### src/rtl/alu_acc_seq.sv
// Accumulator command sequencer driving an external 4-bit ALU.
// Single-cycle ALU ops plus a 4-iteration shift-add multiply through the ALU adder.
module alu_acc_seq (
    input  logic       clk,
    input  logic       rst_n,
    input  logic       cmd_valid,
    output logic       cmd_ready,
    input  logic [2:0] cmd_op,
    input  logic [3:0] cmd_data,
    output logic [3:0] alu_a,
    output logic [3:0] alu_b,
    output logic       alu_cin,
    output logic [1:0] alu_sel,
    input  logic [3:0] alu_sum,
    input  logic       alu_cout,
    input  logic [3:0] alu_and,
    input  logic [3:0] alu_xor,
    input  logic [3:0] alu_not,
    output logic [3:0] acc,
    output logic [3:0] hi,
    output logic       carry,
    output logic       zero,
    output logic       res_valid
);

    localparam logic [1:0] S_IDLE = 2'd0;
    localparam logic [1:0] S_EXEC = 2'd1;
    localparam logic [1:0] S_MUL  = 2'd2;

    localparam logic [2:0] OP_LOAD = 3'd0;
    localparam logic [2:0] OP_ADD  = 3'd1;
    localparam logic [2:0] OP_ADC  = 3'd2;
    localparam logic [2:0] OP_AND  = 3'd3;
    localparam logic [2:0] OP_XOR  = 3'd4;
    localparam logic [2:0] OP_NOT  = 3'd5;
    localparam logic [2:0] OP_CLR  = 3'd6;
    localparam logic [2:0] OP_MUL  = 3'd7;

    logic [1:0] r_state;
    logic [2:0] r_op;
    logic [3:0] r_opd;   // operand; doubles as the low product nibble during MUL
    logic [3:0] r_ph;
    logic [1:0] r_k;
    logic [3:0] r_acc;
    logic [3:0] r_hi;
    logic       r_carry;
    logic       r_res_valid;

    logic [3:0] w_exec_res;
    logic [3:0] w_ph_next;
    logic [3:0] w_pl_next;

    assign cmd_ready = rst_n && (r_state == S_IDLE);
    assign acc       = r_acc;
    assign hi        = r_hi;
    assign carry     = r_carry;
    assign res_valid = r_res_valid;
    assign zero      = (r_acc == 4'd0);

    // Multiplicand is the accumulator itself: it is frozen until the final MUL edge.
    assign w_ph_next = {alu_cout, alu_sum[3:1]};
    assign w_pl_next = {alu_sum[0], r_opd[3:1]};

    // ALU operand and select drive per state
    always_comb begin
        alu_a   = r_acc;
        alu_b   = 4'd0;
        alu_cin = 1'b0;
        alu_sel = 2'b00;
        case (r_state)
            S_IDLE: begin
                alu_a = r_acc;
            end
            S_EXEC: begin
                alu_b   = r_opd;
                alu_cin = (r_op == OP_ADC) ? r_carry : 1'b0;
                case (r_op)
                    OP_AND:  alu_sel = 2'b01;
                    OP_XOR:  alu_sel = 2'b10;
                    OP_NOT:  alu_sel = 2'b11;
                    default: alu_sel = 2'b00;
                endcase
            end
            S_MUL: begin
                alu_a = r_ph;
                alu_b = r_opd[0] ? r_acc : 4'd0;
            end
            default: begin
                alu_a = r_acc;
            end
        endcase
    end

    // Accumulator value produced by a single-cycle command
    always_comb begin
        w_exec_res = r_acc;
        case (r_op)
            OP_LOAD:        w_exec_res = r_opd;
            OP_ADD, OP_ADC: w_exec_res = alu_sum;
            OP_AND:         w_exec_res = alu_and;
            OP_XOR:         w_exec_res = alu_xor;
            OP_NOT:         w_exec_res = alu_not;
            OP_CLR:         w_exec_res = 4'd0;
            default:        w_exec_res = r_acc;
        endcase
    end

    // Sequencer state, accumulator and flag registers
    always_ff @(posedge clk) begin
        if (!rst_n) begin
            r_state     <= S_IDLE;
            r_op        <= 3'd0;
            r_opd       <= 4'd0;
            r_ph        <= 4'd0;
            r_k         <= 2'd0;
            r_acc       <= 4'd0;
            r_hi        <= 4'd0;
            r_carry     <= 1'b0;
            r_res_valid <= 1'b0;
        end else begin
            r_res_valid <= 1'b0;
            case (r_state)
                S_IDLE: begin
                    if (cmd_valid) begin
                        r_op    <= cmd_op;
                        r_opd   <= cmd_data;
                        r_ph    <= 4'd0;
                        r_k     <= 2'd0;
                        r_state <= (cmd_op == OP_MUL) ? S_MUL : S_EXEC;
                    end else begin
                        r_state <= S_IDLE;
                    end
                end
                S_EXEC: begin
                    r_acc <= w_exec_res;
                    case (r_op)
                        OP_ADD, OP_ADC: r_carry <= alu_cout;
                        OP_LOAD, OP_CLR: begin
                            r_carry <= 1'b0;
                            r_hi    <= 4'd0;
                        end
                        default: r_carry <= r_carry;
                    endcase
                    r_res_valid <= 1'b1;
                    r_state     <= S_IDLE;
                end
                S_MUL: begin
                    r_ph  <= w_ph_next;
                    r_opd <= w_pl_next;
                    r_k   <= r_k + 2'd1;
                    if (r_k == 2'd3) begin
                        r_hi        <= w_ph_next;
                        r_acc       <= w_pl_next;
                        r_carry     <= (w_ph_next != 4'd0);
                        r_res_valid <= 1'b1;
                        r_state     <= S_IDLE;
                    end else begin
                        r_state <= S_MUL;
                    end
                end
                default: r_state <= S_IDLE;
            endcase
        end
    end

endmodule

### config.mk
export PLATFORM = asap7
export DESIGN_NAME = alu_acc_seq
export DESIGN_NICKNAME = d
export VERILOG_FILES = /design/src/rtl/alu_acc_seq.sv
export SDC_FILE = /design/constraint.sdc
export NUM_CORES = 1
export LEC_CHECK = 0
export ABC_AREA = 1
export CAP_MARGIN = 20
export CORE_ASPECT_RATIO = 0.9
export CORE_MARGIN = 1
export CORE_UTILIZATION = 65
export CORNER = TC
export DETAILED_ROUTE_END_ITERATION = 12
export DONT_BUFFER_PORTS = 1
export PLACE_DENSITY = 0.84
export SYNTH_ARGS = -nofsm -noshare
export SYNTH_HDL_FRONTEND = slang
export SYNTH_SLANG_ARGS = --single-unit
### constraint.sdc
# times in ps, capacitances in fF
create_clock -name clk -period 535 [get_ports clk]
set_input_delay 26.75 -clock clk [delete_from_list [all_inputs] [get_ports clk]]
set_output_delay 26.75 -clock clk [all_outputs]
set_load 2 [all_outputs]
# After elaboration in Yosys (flattened, before gate mapping)
# Index checks and enable logic that the tools add are counted.
[op_classes]
muxes = 28
reduce_logical = 14
eq_ne = 15
n_addsub = 1
[ops]
columns = ["cell", "count"]
rows = [
  ["one-hot mux 4 bit (2 select lines)", 5],
  ["two-way mux 4 bit", 7],
  ["one-hot mux 4 bit (6 select lines)", 1],
  ["equality test 3 bit, second input constant", 4],
  ["two-way mux 2 bit", 5],
  ["AND reduction 3 bit", 3],
  ["one-hot mux 2 bit (2 select lines)", 2],
  ["inequality test 7 x 4 -> 1 bit, second input constant", 1],
  ["equality test 3 x 2 -> 1 bit, second input constant", 2],
  ["inequality test 2 bit, second input constant", 3],
  ["one-hot mux 1 bit (2 select lines)", 3],
  ["one-hot mux 2 bit (3 select lines)", 1],
  ["equality test 2 bit, second input constant", 2],
  ["zero test 4 bit", 1],
  ["two-way mux 1 bit", 4],
  ["AND reduction 2 bit", 2],
  ["nonzero test 2 bit", 2],
  ["nonzero test 4 bit", 1],
  ["OR reduction 2 bit", 2],
  ["equality test 3 x 1 -> 1 bit, second input constant", 1],
  ["zero test 3 bit", 1],
  ["inequality test 3 bit, second input constant", 1],
  ["adder 2 x 1 -> 2 bit, second input constant", 1],
  ["equality test 2 x 1 -> 1 bit, second input constant", 1],
  ["other kinds (2)", 2],
]
[word_totals]
input_bits = 27
word_cells = 67
reg_bits = 25

# Depth between registers and ports, before layout
# Gate-level depths: netlist (run 1).
[depth]
word_depth = 4
mapped_depth = 8
ltp_nobuf = 8

# Worst setup path after synthesis (run 1)
# Ideal clock, no wire load.
[synth_timing]
kind = "flip-flop to flip-flop"
start = "register r_op[1]"
end = "register r_hi[0], in the netlist hi[0]"
t_required_ps = 515.9
slack_ps = 298.5
period_less_slack_ps = 236.5
path_stages_with_launch = 6
arrival_ps = 217.4
n_path_buf = 0
path_cell_list = "DFFHQNx1 -> AOI21x1 -> OAI21x1 -> NAND2x2 -> AO21x2 -> NOR2x2"
[synth_between]
elab_chain_len = 4
word_cells_on_any_way = 5
cone_classes = "2 x eq/ne; 3 x reduce/logical"
[synth_rtl]
columns = ["element", "line", "text"]
rows = [
  ["start, declared", "40", "logic [2:0] r_op;"],
  ["start signal, assigned", "125", "r_op <= cmd_op;"],
  ["equality test 3 bit or zero test 3 bit (tied branches)", "136", "case (r_op)"],
  ["OR reduction 2 bit *", "136", ""],
  ["inequality test 2 bit (no line) *", "-", ""],
  ["AND reduction 3 bit (no line) *", "-", ""],
  ["end signal, assigned", "152", "r_hi <= w_ph_next;"],
  ["end, declared", "45", "logic [3:0] r_hi;"],
]
# Every way passes the cells marked *; elsewhere a longest branch is shown, timed or not.
# A chain may end at the register's enable or synchronous reset.

# Worst setup path after layout (run 1)
[layout_timing]
start = "register r_op[2]"
end = "output alu_sel[0]"
[layout_between]
elab_chain_len = 3
word_cells_on_any_way = 5
cone_classes = "3 x eq/ne; 2 x mux"
[layout_rtl]
columns = ["element", "line", "text"]
rows = [
  ["equality test 3 bit or equality test 3 x 2 -> 1 bit (tied branches)", "77", "case (r_op)"],
  ["one-hot mux 2 bit (3 select lines) *", "77", ""],
  ["two-way mux 2 bit *", "70", "case (r_state)"],
  ["end, declared", "13", "output logic [1:0] alu_sel,"],
]
# Marked as above.

==> results of run 1 <==
worst min-delay path: cells and delay by family:
kind             cells  cell delay [ps]
AO/OA/AOI/OAI        2               25
AND/OR/NAND/NOR      2               22
power breakdown:
part | switching, mW | total (mW) | internal, mW
Sequential | 0.00373 | 0.0628 | 0.0591
Combinational | 0.0236 | 0.0379 | 0.0142
Clock | 0.0181 | 0.0424 | 0.0243
Total | 0.0454 | 0.143 | 0.0976
worst max path at each step:
| stage | start | cells past startpoint | to |
|---|---|---|---|
| final | r_op[2]$_SDFFE_PN0P_ | 3 | alu_sel[0] |
| after global routing | r_op[2]$_SDFFE_PN0P_ | 3 | alu_sel[0] |
| after CTS | r_op[2]$_SDFFE_PN0P_ | 3 | alu_sel[0] |
| after detailed placement | r_op[2]$_SDFFE_PN0P_ | 6 | hi[0]$_SDFFE_PN0P_ |
| after global placement | r_op[2]$_SDFFE_PN0P_ | 6 | hi[3]$_SDFFE_PN0P_ |
| after floorplan | r_op[1]$_SDFFE_PN0P_ | 5 | hi[0]$_SDFFE_PN0P_ |
cell usage after synthesis (all sizes together):
cell type   n
AO32        3
NAND2      18
DFFHQN     25
AO22        1
AND4        2
OA211       1
AOI211      1
AND3        4
AND2        7
BUF         7
INV        31
AND5        1
OAI21      14
AOI21       9
NAND3      21
OR2         1
AO21       13
OA21       17
NOR2       36
metal layers:
metal | global-route usage, % | vias to the layer above
M6 | 0 | 0
M4 | 3.055 | 35
M5 | 4.461 | 0
M3 | 18.90 | 120
M7 | 0 | -
M1 | - | 741
M2 | 19.29 | 1007
cell families (layout without fill, tap and decap cells):
logic type,Yosys count,in the layout
simple gates,90,90
buf+inv,38,60
compound gates,59,59
flops,25,25
sequential cells by signal, indices dropped and copies added, names as in the netlist:
register and count:
r_op 3, hi 4, carry 1, acc 4, r_opd 4, r_state 2, r_ph 4, res_valid 1
r_k 2
layout make-up:
cell class / instances / area share, %
Clock buffer: 4 / 2.275
Inverter: 31 / 5.056
Multi-Input combinational cell: 149 / 56.77
Sequential cell: 25 / 25.28
Tap cell: 42 / 4.247
Timing Repair Buffer: 25 / 6.370
stage by stage:
stage	total power, mW	cells	area [um^2]	util (%)
after detailed placement	0.09824	248	26.43	70.77
after floorplan	0.09696	212	25.81	-
after global placement	0.09759	248	26.43	70.77
final	0.1431	276	28.84	77.21
after global routing	0.1469	276	28.84	77.21
after CTS	0.1423	272	28.55	76.42
==> metrics.md, run 1 <==
| Metric | Value |
|---|---|
| Final wirelength | `501 um` |
| RR Endpoint | `acc[3]$_SDFFE_PN0P_` |
| Slew margin rel. | `62.72%` |
| Fraction of the mapped netlist area in adder cells | `0%` |
| Syn nets | `between 200 and 250` |
| Setup TNS | `0 ps` |
| Largest family of logic cells by synthesized area | `simple AND/OR/NAND/NOR gates` |
| Synthesized area | `between 20 and 30 um^2` |
| Final setup fails | `0` |
| Most common cell after layout, fill and taps aside | `NOR2x1` |
| Post-route antenna net violation count | `0` |
| WP buf/inv | `0` |
| Min Clock Period, post-route | `318.3 ps` |
| GR Util All Layers | `9.317%` |
| Largest net degree at the start of global routing | `23` |
| CTS resizes | `0` |
| Slew Limit Fails | `0` |
| Worst Hold Path EP | `acc[0]$_SDFFE_PN0P_` |
| Detailed-route via count | `between 1,500 and 2,000` |
| Yosys reg bits | `25` |
| Top layer in use | `M5` |
| Core area | `37.35 um^2` |
| R2R setup slack | `227 ps` |
| Wire per inst | `about 1.8 um` |
| Max cap viols | `0` |
| Total gr overflow | `0` |
| CTS tree | `built` |
| Global-route wire length before repair | `819 um` |
| Drt via density | `6.895` |
| Clock Skew | `4.999 ps` |
| VDD IR max | `2170 uV` |
| Status | `finished, final reports clean` |
| Fin worst setup slack | `216.7 ps` |
| Clock latency on the worst-skew pair | `52 ps` |
| Die Wd | `between 8 and 9 um` |
| Initial DRC Count | `28` |
| Clock buffer depth | `2` |
| Fraction of layout cells with a size suffix above 1 | `30.77%` |
| RR Startpoint | `r_state[0]$_SDFF_PN0_` |
| Clk slew on worst S/H paths | `47 ps` |
| WL M2 | `179 um` |
| DR DRC count | `0` |
| Row count | `21` |
| Setup WS pre-CTS | `242.7 ps` |
| Most frequent cells in the layout | `28 x NOR2x1, 27 x INVx1, 27 x BUFx2` |
| Chip height | `7.977 um` |
| Leading post-synthesis cells by cell area | `DFFHQNx1 28%, NAND3x1 13%, NOR2x1 9.5%, OA21x2 6.7%, OAI21x1 6.3%` |
| Simple-gate share of the synthesized area | `38.70%` |
| Seq/Total Area, Yosys | `28.25%` |
| Compound-Gate Fraction of Synth Area | `between 20% and 30%` |
| Ys Warns | `1` |
| Hold Crit Depth | `4` |
| Fillers | `185` |
| Worst Path Arrival | `292 ps` |
| Worst hold slack | `roughly 1.0 ps` |
| Critical Path Slowest Stage Cell | `DFFHQNx1` |
| Crit-path cells | `NOR2x1, AO22x1, AND2x2` |
| Critical Path Fanout Max | `11` |
| CTS buffer count | `3` |
| Hold Buf Count CTS | `20` |
| Multi-input gate area | `16.37 um^2` |
| HP Start | `alu_xor[0]` |
| # Post-CTS Setup Buffers | `0` |
| Pwr Density | `4961 nW/um^2` |
| First-pass DRT Iterations | `3` |
| XOR/XNOR share of the synthesized area | `0%` |
| Unrepaired setup endpoints after global routing | `no` |
| CTS H-tree lvls | `1` |
| Crit Path Class | `flip-flop to primary output` |
| Number of port buffers | `0` |
| Yosys top cell by area | `DFFHQNx1` |
| Die ar. | `68.93 um^2` |
| F_max | `3.142 GHz` |
| I/O Pins | `50` |
| Synth top area share | `28.25%` |
| Least-Margin Pin Slew | `119.3 ps` |
| Crit path required time | `508 ps` |
| Total number of clock tree sinks | `25` |
| Area growth syn-to-layout | `11.75%` |
| Routed M3 length | `238 um` |
| FF+latch area | `7.290 um^2` |
| R2R depth | `8` |
| Top Family by Delay on Critical Path | `flip-flops` |
| Avg Cell Area, Syn | `0.1217 um^2` |
| Crit path capture type | `primary output` |
| Nets | `262` |
| Period utilisation layout | `59.49%` |
| Hpwl dp | `394.8 um` |
| Largest stage delay, worst path | `110 ps` |
| WL M4 | `50 um` |
| Initial core utilization | `a little under 70%` |
| Netlist cell types | `26` |
| Final GP Congestion | `0.5052` |
| Cell count after synthesis | `212` |
| Min-delay worst type | `input port to flip-flop` |
| Startpoint class of the critical path | `flip-flop` |
| Number of global-route vias before repair | `1,888` |
| CTS root buffer | `BUFx2` |
| Leakage power total | `between 20 and 25 nW` |
| Diodes inserted | `0` |
| Final Hold Vio Count | `0` |
(Power assumes the default switching activity.)
==> run 2: changes to the inputs <==
==> config.mk (replaced) <==
export PLATFORM = asap7
export DESIGN_NAME = alu_acc_seq
export DESIGN_NICKNAME = d
export VERILOG_FILES = /design/src/rtl/alu_acc_seq.sv
export SDC_FILE = /design/constraint.sdc
export NUM_CORES = 1
export LEC_CHECK = 0
export ABC_AREA = 0
export CAP_MARGIN = 20
export CORE_ASPECT_RATIO = 0.9
export CORE_MARGIN = 1
export CORE_UTILIZATION = 62
export CORNER = TC
export DETAILED_ROUTE_END_ITERATION = 12
export DONT_BUFFER_PORTS = 1
export PLACE_DENSITY = 0.8
export SYNTH_ARGS = -nofsm -noshare
export SYNTH_HDL_FRONTEND = slang
export SYNTH_SLANG_ARGS = --single-unit
==> constraint.sdc (replaced) <==
# times in ps, capacitances in fF
create_clock -name clk -period 320 [get_ports clk]
set_input_delay 16 -clock clk [delete_from_list [all_inputs] [get_ports clk]]
set_output_delay 16 -clock clk [all_outputs]
set_load 2 [all_outputs]
==> metrics.md, run 2 <==
| Metric | Value |
|---|---|
| Syn nets | `between 200 and 250` |
| Die ar. | `around 66 um^2` |
| Slew Limit Fails | `0` |
| Status | `finished, final reports clean` |
| Die Wd | `8.465 um` |
| Clock power frac | `20.2%` |
| Pwr Density | `8036 nW/um^2` |
| Least-Margin Pin Slew | `about 86 ps` |
| Total number of clock tree sinks | `25` |
| F_max | `3.499 GHz` |
| Switching pwr | `between 60 and 70 uW` |
| DR DRC count | `0` |
| Min Clock Period, post-route | `285.8 ps` |
| CTS buffer count | `3` |
| Crit path capture type | `primary output` |
| Internal power | `142.1 uW` |
| Final GP Congestion | `0.5097` |
| Leakage power total | `22.62 nW` |
| Core area | `36.44 um^2` |
| CTS H-tree lvls | `1` |
| Most frequent cell after synthesis | `DFFHQNx1` |
| Util after Layout | `a little over two thirds` |
| Detailed-route via count | `1,878` |
| Seq/Total Area, Yosys | `31.25%` |
| Number of global-route vias before repair | `1,667` |
| Crit path required time | `304 ps` |
| Most frequent cells in the layout | `26 x BUFx2, 25 x DFFHQNx1, 23 x INVx1` |
| Startpoint class of the critical path | `flip-flop` |
| Ys Warns | `1` |
| Global-route wire length before repair | `between 700 and 800 um` |
| Switching Fraction | `30.58%` |
| Wire per inst | `1.938 um` |
| Unrepaired setup endpoints after global routing | `no` |
| Most common cell after layout, fill and taps aside | `BUFx2` |
| Part of the power in combinational logic | `~30%` |
| # Post-CTS Setup Buffers | `0` |
| Clk slew on worst S/H paths | `44 ps` |
| Yosys reg bits | `25` |
| Worst Path Arrival | `~270 ps` |
| Fraction of layout cells with a size suffix above 1 | `38.32%` |
| Initial DRC Count | `59` |
| Drt via density | `7.336` |
| Critical Path Fanout Max | `18` |
| Clock latency on the worst-skew pair | `slightly above 50 ps` |
| Final setup fails | `0` |
| Min-delay worst type | `input port to flip-flop` |
| RR Startpoint | `r_state[1]$_SDFF_PN0_` |
| Clock Skew | `5.089 ps` |
| Initial core utilization | `64.03%` |
| Final Hold Vio Count | `0` |
| R2R setup slack | `roughly 46 ps` |
| Flop pwr share | `50.5%` |
| Nets | `between 200 and 250` |
| Worst hold slack | `1.420 ps` |
| Hpwl dp | `375.7 um` |
| CTS root buffer | `BUFx2` |
| Avg Cell Area, Syn | `0.1184 um^2` |
| GR Util All Layers | `9.428%` |
| Slew margin rel. | `about 73%` |
| VDD IR max | `2610 uV` |
| Netlist cell types | `27` |
| Crit. Startpoint | `r_state[1]$_SDFF_PN0_` |
| I/O Pins | `50` |
| Crit Path Class | `flip-flop to primary output` |
| Synthesized area | `23.33 um^2` |
| Row count | `21` |
| Number of port buffers | `0` |
| HP Start | `alu_cout` |
| Max cap viols | `0` |
| Diodes inserted | `0` |
| Post-synth top flop | `DFFHQNx1` |
| Chip height | `a little under 8 um` |
| First-pass DRT Iterations | `2` |
| Synth top area share | `31.25%` |
| Final wirelength | `496 um` |
| Post-synth top cells | `25 x DFFHQNx1, 23 x INVx1, 19 x NAND2x1` |
| Clock buffer depth | `2` |
| Period utilisation layout | `around nine tenths` |
| Cell count after synthesis | `197` |
| Yosys top cell by area | `DFFHQNx1` |
| Total gr overflow | `0` |
| Async SR Flop Fraction | `0%` |
| Setup TNS | `0 ps` |
| Post-route antenna net violation count | `0` |
| Leading post-synthesis cells by cell area | `DFFHQNx1 31%, NAND2x1 7.1%, OA21x2 6.6%, OA211x2 6.5%, AND3x1 6.0%` |
| CTS tree | `built` |
| Largest net degree at the start of global routing | `29` |
| Area growth syn-to-layout | `9.188%` |
run 2: routing by layer:
| layer | GRT usage [%] | routed length (um) | vias up | part of all wire (%) |
|---|---|---|---|---|
| M1 | - | - | 726 | - |
| M2 | 21.17 | 180 | 962 | 36 |
| M3 | 17.05 | 214 | 160 | 43 |
| M4 | 5.477 | 82 | 30 | 17 |
| M5 | 2.933 | 20 | 0 | 4.0 |
| M6 | 0 | 0 | 0 | 0 |
| M7 | 0 | 0 | - | 0 |
run 2: cell type report:
| cell class | count | area (um^2) |
|---|---|---|
| multi-input combinational | 134 | 13.52 |
| fill | 205 | 10.96 |
| sequential | 25 | 7.290 |
| timing repair buffer | 26 | 1.954 |
| tap | 42 | 1.225 |
| inverter | 25 | 1.196 |
| clock buffer | 4 | 0.2916 |
run 2: through the flow:
| stage | area [um^2] | setup slack (ps) | cells | power (mW) |
|---|---|---|---|---|
| after floorplan | 23.33 | 71.34 | 197 | 0.1597 |
| after global placement | 23.58 | 55.48 | 230 | 0.1600 |
| after detailed placement | 23.58 | 51.15 | 230 | 0.1607 |
| after CTS | 25.33 | 39.56 | 254 | 0.2037 |
| after global routing | 25.47 | 26.73 | 256 | 0.2096 |
| final | 25.47 | 34.19 | 256 | 0.2047 |
run 2: power by group through the flow:
stage	clock [mW]	sequential [mW]	combinational, mW
6_report	0.0413	0.103	0.0602
5_1_grt	0.0436	0.104	0.0625
4_1_cts	0.0411	0.103	0.0593
3_5_place_dp	0	0.107	0.0532
3_3_place_gp	0	0.107	0.0525
2_1_floorplan	0	0.106	0.0536
run 2: cell families (layout without fill, tap and decap cells):
kind of cell	count (synthesis)	count (layout)	synth area share [%]
AND/OR/NAND/NOR	68	68	26.12
AO/OA/AOI/OAI	64	64	30.38
flip-flops	25	25	31.25
buffers and inverters	38	55	10.81
XOR/XNOR	2	2	1.438
run 2: final timing paths:
check / cells after the start / endpoint
setup / recovery: 4 / alu_b[0]
hold / removal: 3 / r_ph[3]$_SDFFE_PN0P_
setup reg to reg: 6 / acc[2]$_SDFFE_PN0P_
hold reg to reg: 2 / carry$_SDFFE_PN0P_
run 2: worst max-delay path, stage by stage, from the launching register on:
cell,delay [ps]
DFFHQNx1,95
INVx5,30
AND2x4,38
AO21x1,27
AND2x2,22
run 2: what timing repair did:
item                                    CTS  global route
endpoints found under the hold margin    25             3
endpoints found under the setup margin    0             0
gates resized for setup                   0             0
hold buffers                             20             2
==> run 3: changes to the inputs <==
--- a/config.mk
+++ b/config.mk
@@ -9,11 +9,13 @@
 export CAP_MARGIN = 20
 export CORE_ASPECT_RATIO = 0.9
 export CORE_MARGIN = 1
-export CORE_UTILIZATION = 62
+export CORE_UTILIZATION = 53
 export CORNER = TC
 export DETAILED_ROUTE_END_ITERATION = 12
 export DONT_BUFFER_PORTS = 1
-export PLACE_DENSITY = 0.8
+export GPL_TIMING_DRIVEN = 0
+export PLACE_DENSITY = 0.71
+export REMOVE_ABC_BUFFERS = 1
 export SYNTH_ARGS = -nofsm -noshare
 export SYNTH_HDL_FRONTEND = slang
 export SYNTH_SLANG_ARGS = --single-unit
==> metrics.md, run 3 (same netlist as run 2, synthesis figures left out) <==
| Metric | Value |
|---|---|
| Drt via density | `7.629` |
| Final setup fails | `0` |
| Die Wd | `about 9 um` |
| Crit-path cells | `INVx1, OR2x2, OA21x2, OA21x2, AO221x1, AND3x2` |
| Slew margin rel. | `67.75%` |
| Critical Path Fanout Max | `11` |
| Min Clock Period, post-route | `299.2 ps` |
| Number of port buffers | `0` |
| Nets | `around 240` |
| Min-delay worst type | `input port to flip-flop` |
| Final Hold Vio Count | `0` |
| Final wirelength | `534 um` |
| CTS tree | `built` |
| Fraction of layout cells with a size suffix above 1 | `37.62%` |
| GR Util All Layers | `about 8.7%` |
| Area growth syn-to-layout | `8.250%` |
| Core area | `43.26 um^2` |
| # Post-CTS Setup Buffers | `0` |
| First-pass DRT Iterations | `3` |
| Pwr Density | `8007 nW/um^2` |
| Clock buffer depth | `2` |
| Slew Limit Fails | `0` |
| Max cap viols | `0` |
| Worst Path Arrival | `about 340 ps` |
| Least-Margin Pin Slew | `103.2 ps` |
| Most common cell after layout, fill and taps aside | `BUFx2` |
| Initial core utilization | `53.93%` |
| Initial DRC Count | `89` |
| Clock latency on the worst-skew pair | `50 ps` |
| Total gr overflow | `0` |
| Diodes inserted | `0` |
| Setup TNS | `0 ps` |
| Critical Path Slowest Stage Cell | `DFFHQNx1` |
| Die ar. | `74.59 um^2` |
| Most frequent cells in the layout | `26 x BUFx2, 24 x DFFHQNx1, 23 x INVx1` |
| Detailed-route via count | `1,953` |
| VDD IR max | `2579 uV` |
| Period utilisation layout | `93.51%` |
| Wire per inst | `approximately 2.1 um` |
| Number of global-route vias before repair | `1,740` |
| Global-route wire length before repair | `~820 um` |
| Startpoint class of the critical path | `flip-flop` |
| Crit path required time | `about 360 ps` |
| Largest net degree at the start of global routing | `28` |
| Critical path's most frequent cell | `OA21x2` |
| Hpwl dp | `380.1 um` |
| Placed cell count | `230` |
| Largest stage delay, worst path | `89 ps` |
| CTS buffer count | `3` |
| Clk slew on worst S/H paths | `43 ps` |
| Total number of clock tree sinks | `25` |
| Final GP Congestion | `0.5202` |
| F_max | `3.342 GHz` |
| I/O Pins | `50` |
| CTS root buffer | `BUFx2` |
| Chip height | `8.294 um` |
| Leakage power total | `~22 nW` |
| CTS H-tree lvls | `1` |
| Post-route antenna net violation count | `0` |
| Crit path capture type | `flip-flop` |
| Crit Path Class | `flip-flop to flip-flop` |
| Non-Filler Instances | `256` |
| Row count | `23` |
| DR DRC count | `0` |
| Status | `finished, final reports clean` |
| Clock Skew | `5.041 ps` |
| Unrepaired setup endpoints after global routing | `no` |
## run 3: cell count changes in the layout (fill, tap and decap cells not counted)
cell,previous run,this run
DFFHQNx2,0,1
BUFx3,4,0
DFFHQNx1,25,24
## run 3: path summary, 6_finish.rpt
check,start,to,slack (ps),depth (start not counted)
max,r_op[0]$_SDFFE_PN0P_,carry$_SDFFE_PN0P_,21,6
min,cmd_valid,r_ph[2]$_SDFFE_PN0P_,0.7,3
max reg2reg,r_op[0]$_SDFFE_PN0P_,carry$_SDFFE_PN0P_,21,6
min reg2reg,carry$_SDFFE_PN0P_,carry$_SDFFE_PN0P_,65,2
## run 3: stage by stage
stage               setup WS [ps]  util (%)  power, mW  hold slack [ps]  instance area [um^2]
floorplan                   33.52         -     0.1537            17.85                 22.00
global placement            13.63     53.96     0.1584            18.71                 23.34
detailed placement          10.43     53.96     0.1591            18.74                 23.34
CTS                         6.174     58.00     0.2009           0.9570                 25.09
global route                10.75     58.38     0.2075           0.9671                 25.25
finish                      20.77     58.38     0.2022           0.6826                 25.25
## run 3: final cells by class
cell class	instances	area [um^2]
repair buffers	22	1.604
well taps	46	1.341
clock buffers	4	0.2916
multi-input cells	134	13.52
inverters	25	1.196
flip-flops and latches	25	7.305
fillers	252	18.01
## run 3: what timing repair did
action | in CTS | in global routing
gates resized for setup | 0 | 1
hold buffers | 20 | 2
setup endpoints to repair | 0 | 2
endpoints found under the hold margin | 25 | 1
## run 3: worst max-delay path: cells and delay by family, from the launching register on
kind	cells	cell delay (ps)
AND/OR/NAND/NOR	2	62
AO/OA/AOI/OAI	3	86
buffers and inverters	1	47
flip-flops	1	89
## run 3: per-layer routing
metal / track usage (%) / share of wire, % / up-vias / routed length (um)
M1: - / - / 719 / -
M2: 21.13 / 39 / 1046 / 208
M3: 15.81 / 44 / 164 / 234
M4: 3.166 / 13 / 24 / 71
M5: 2.779 / 3.7 / 0 / 20
M6: 0 / 0 / 0 / 0
M7: 0 / 0 / - / 0
## run 3: power by group
| group | internal, mW | switching (mW) |
|---|---|---|
| logic | 0.0289 | 0.0266 |
| clock network | 0.0128 | 0.0275 |
| registers | 0.0991 | 0.00719 |
| total | 0.141 | 0.0613 |
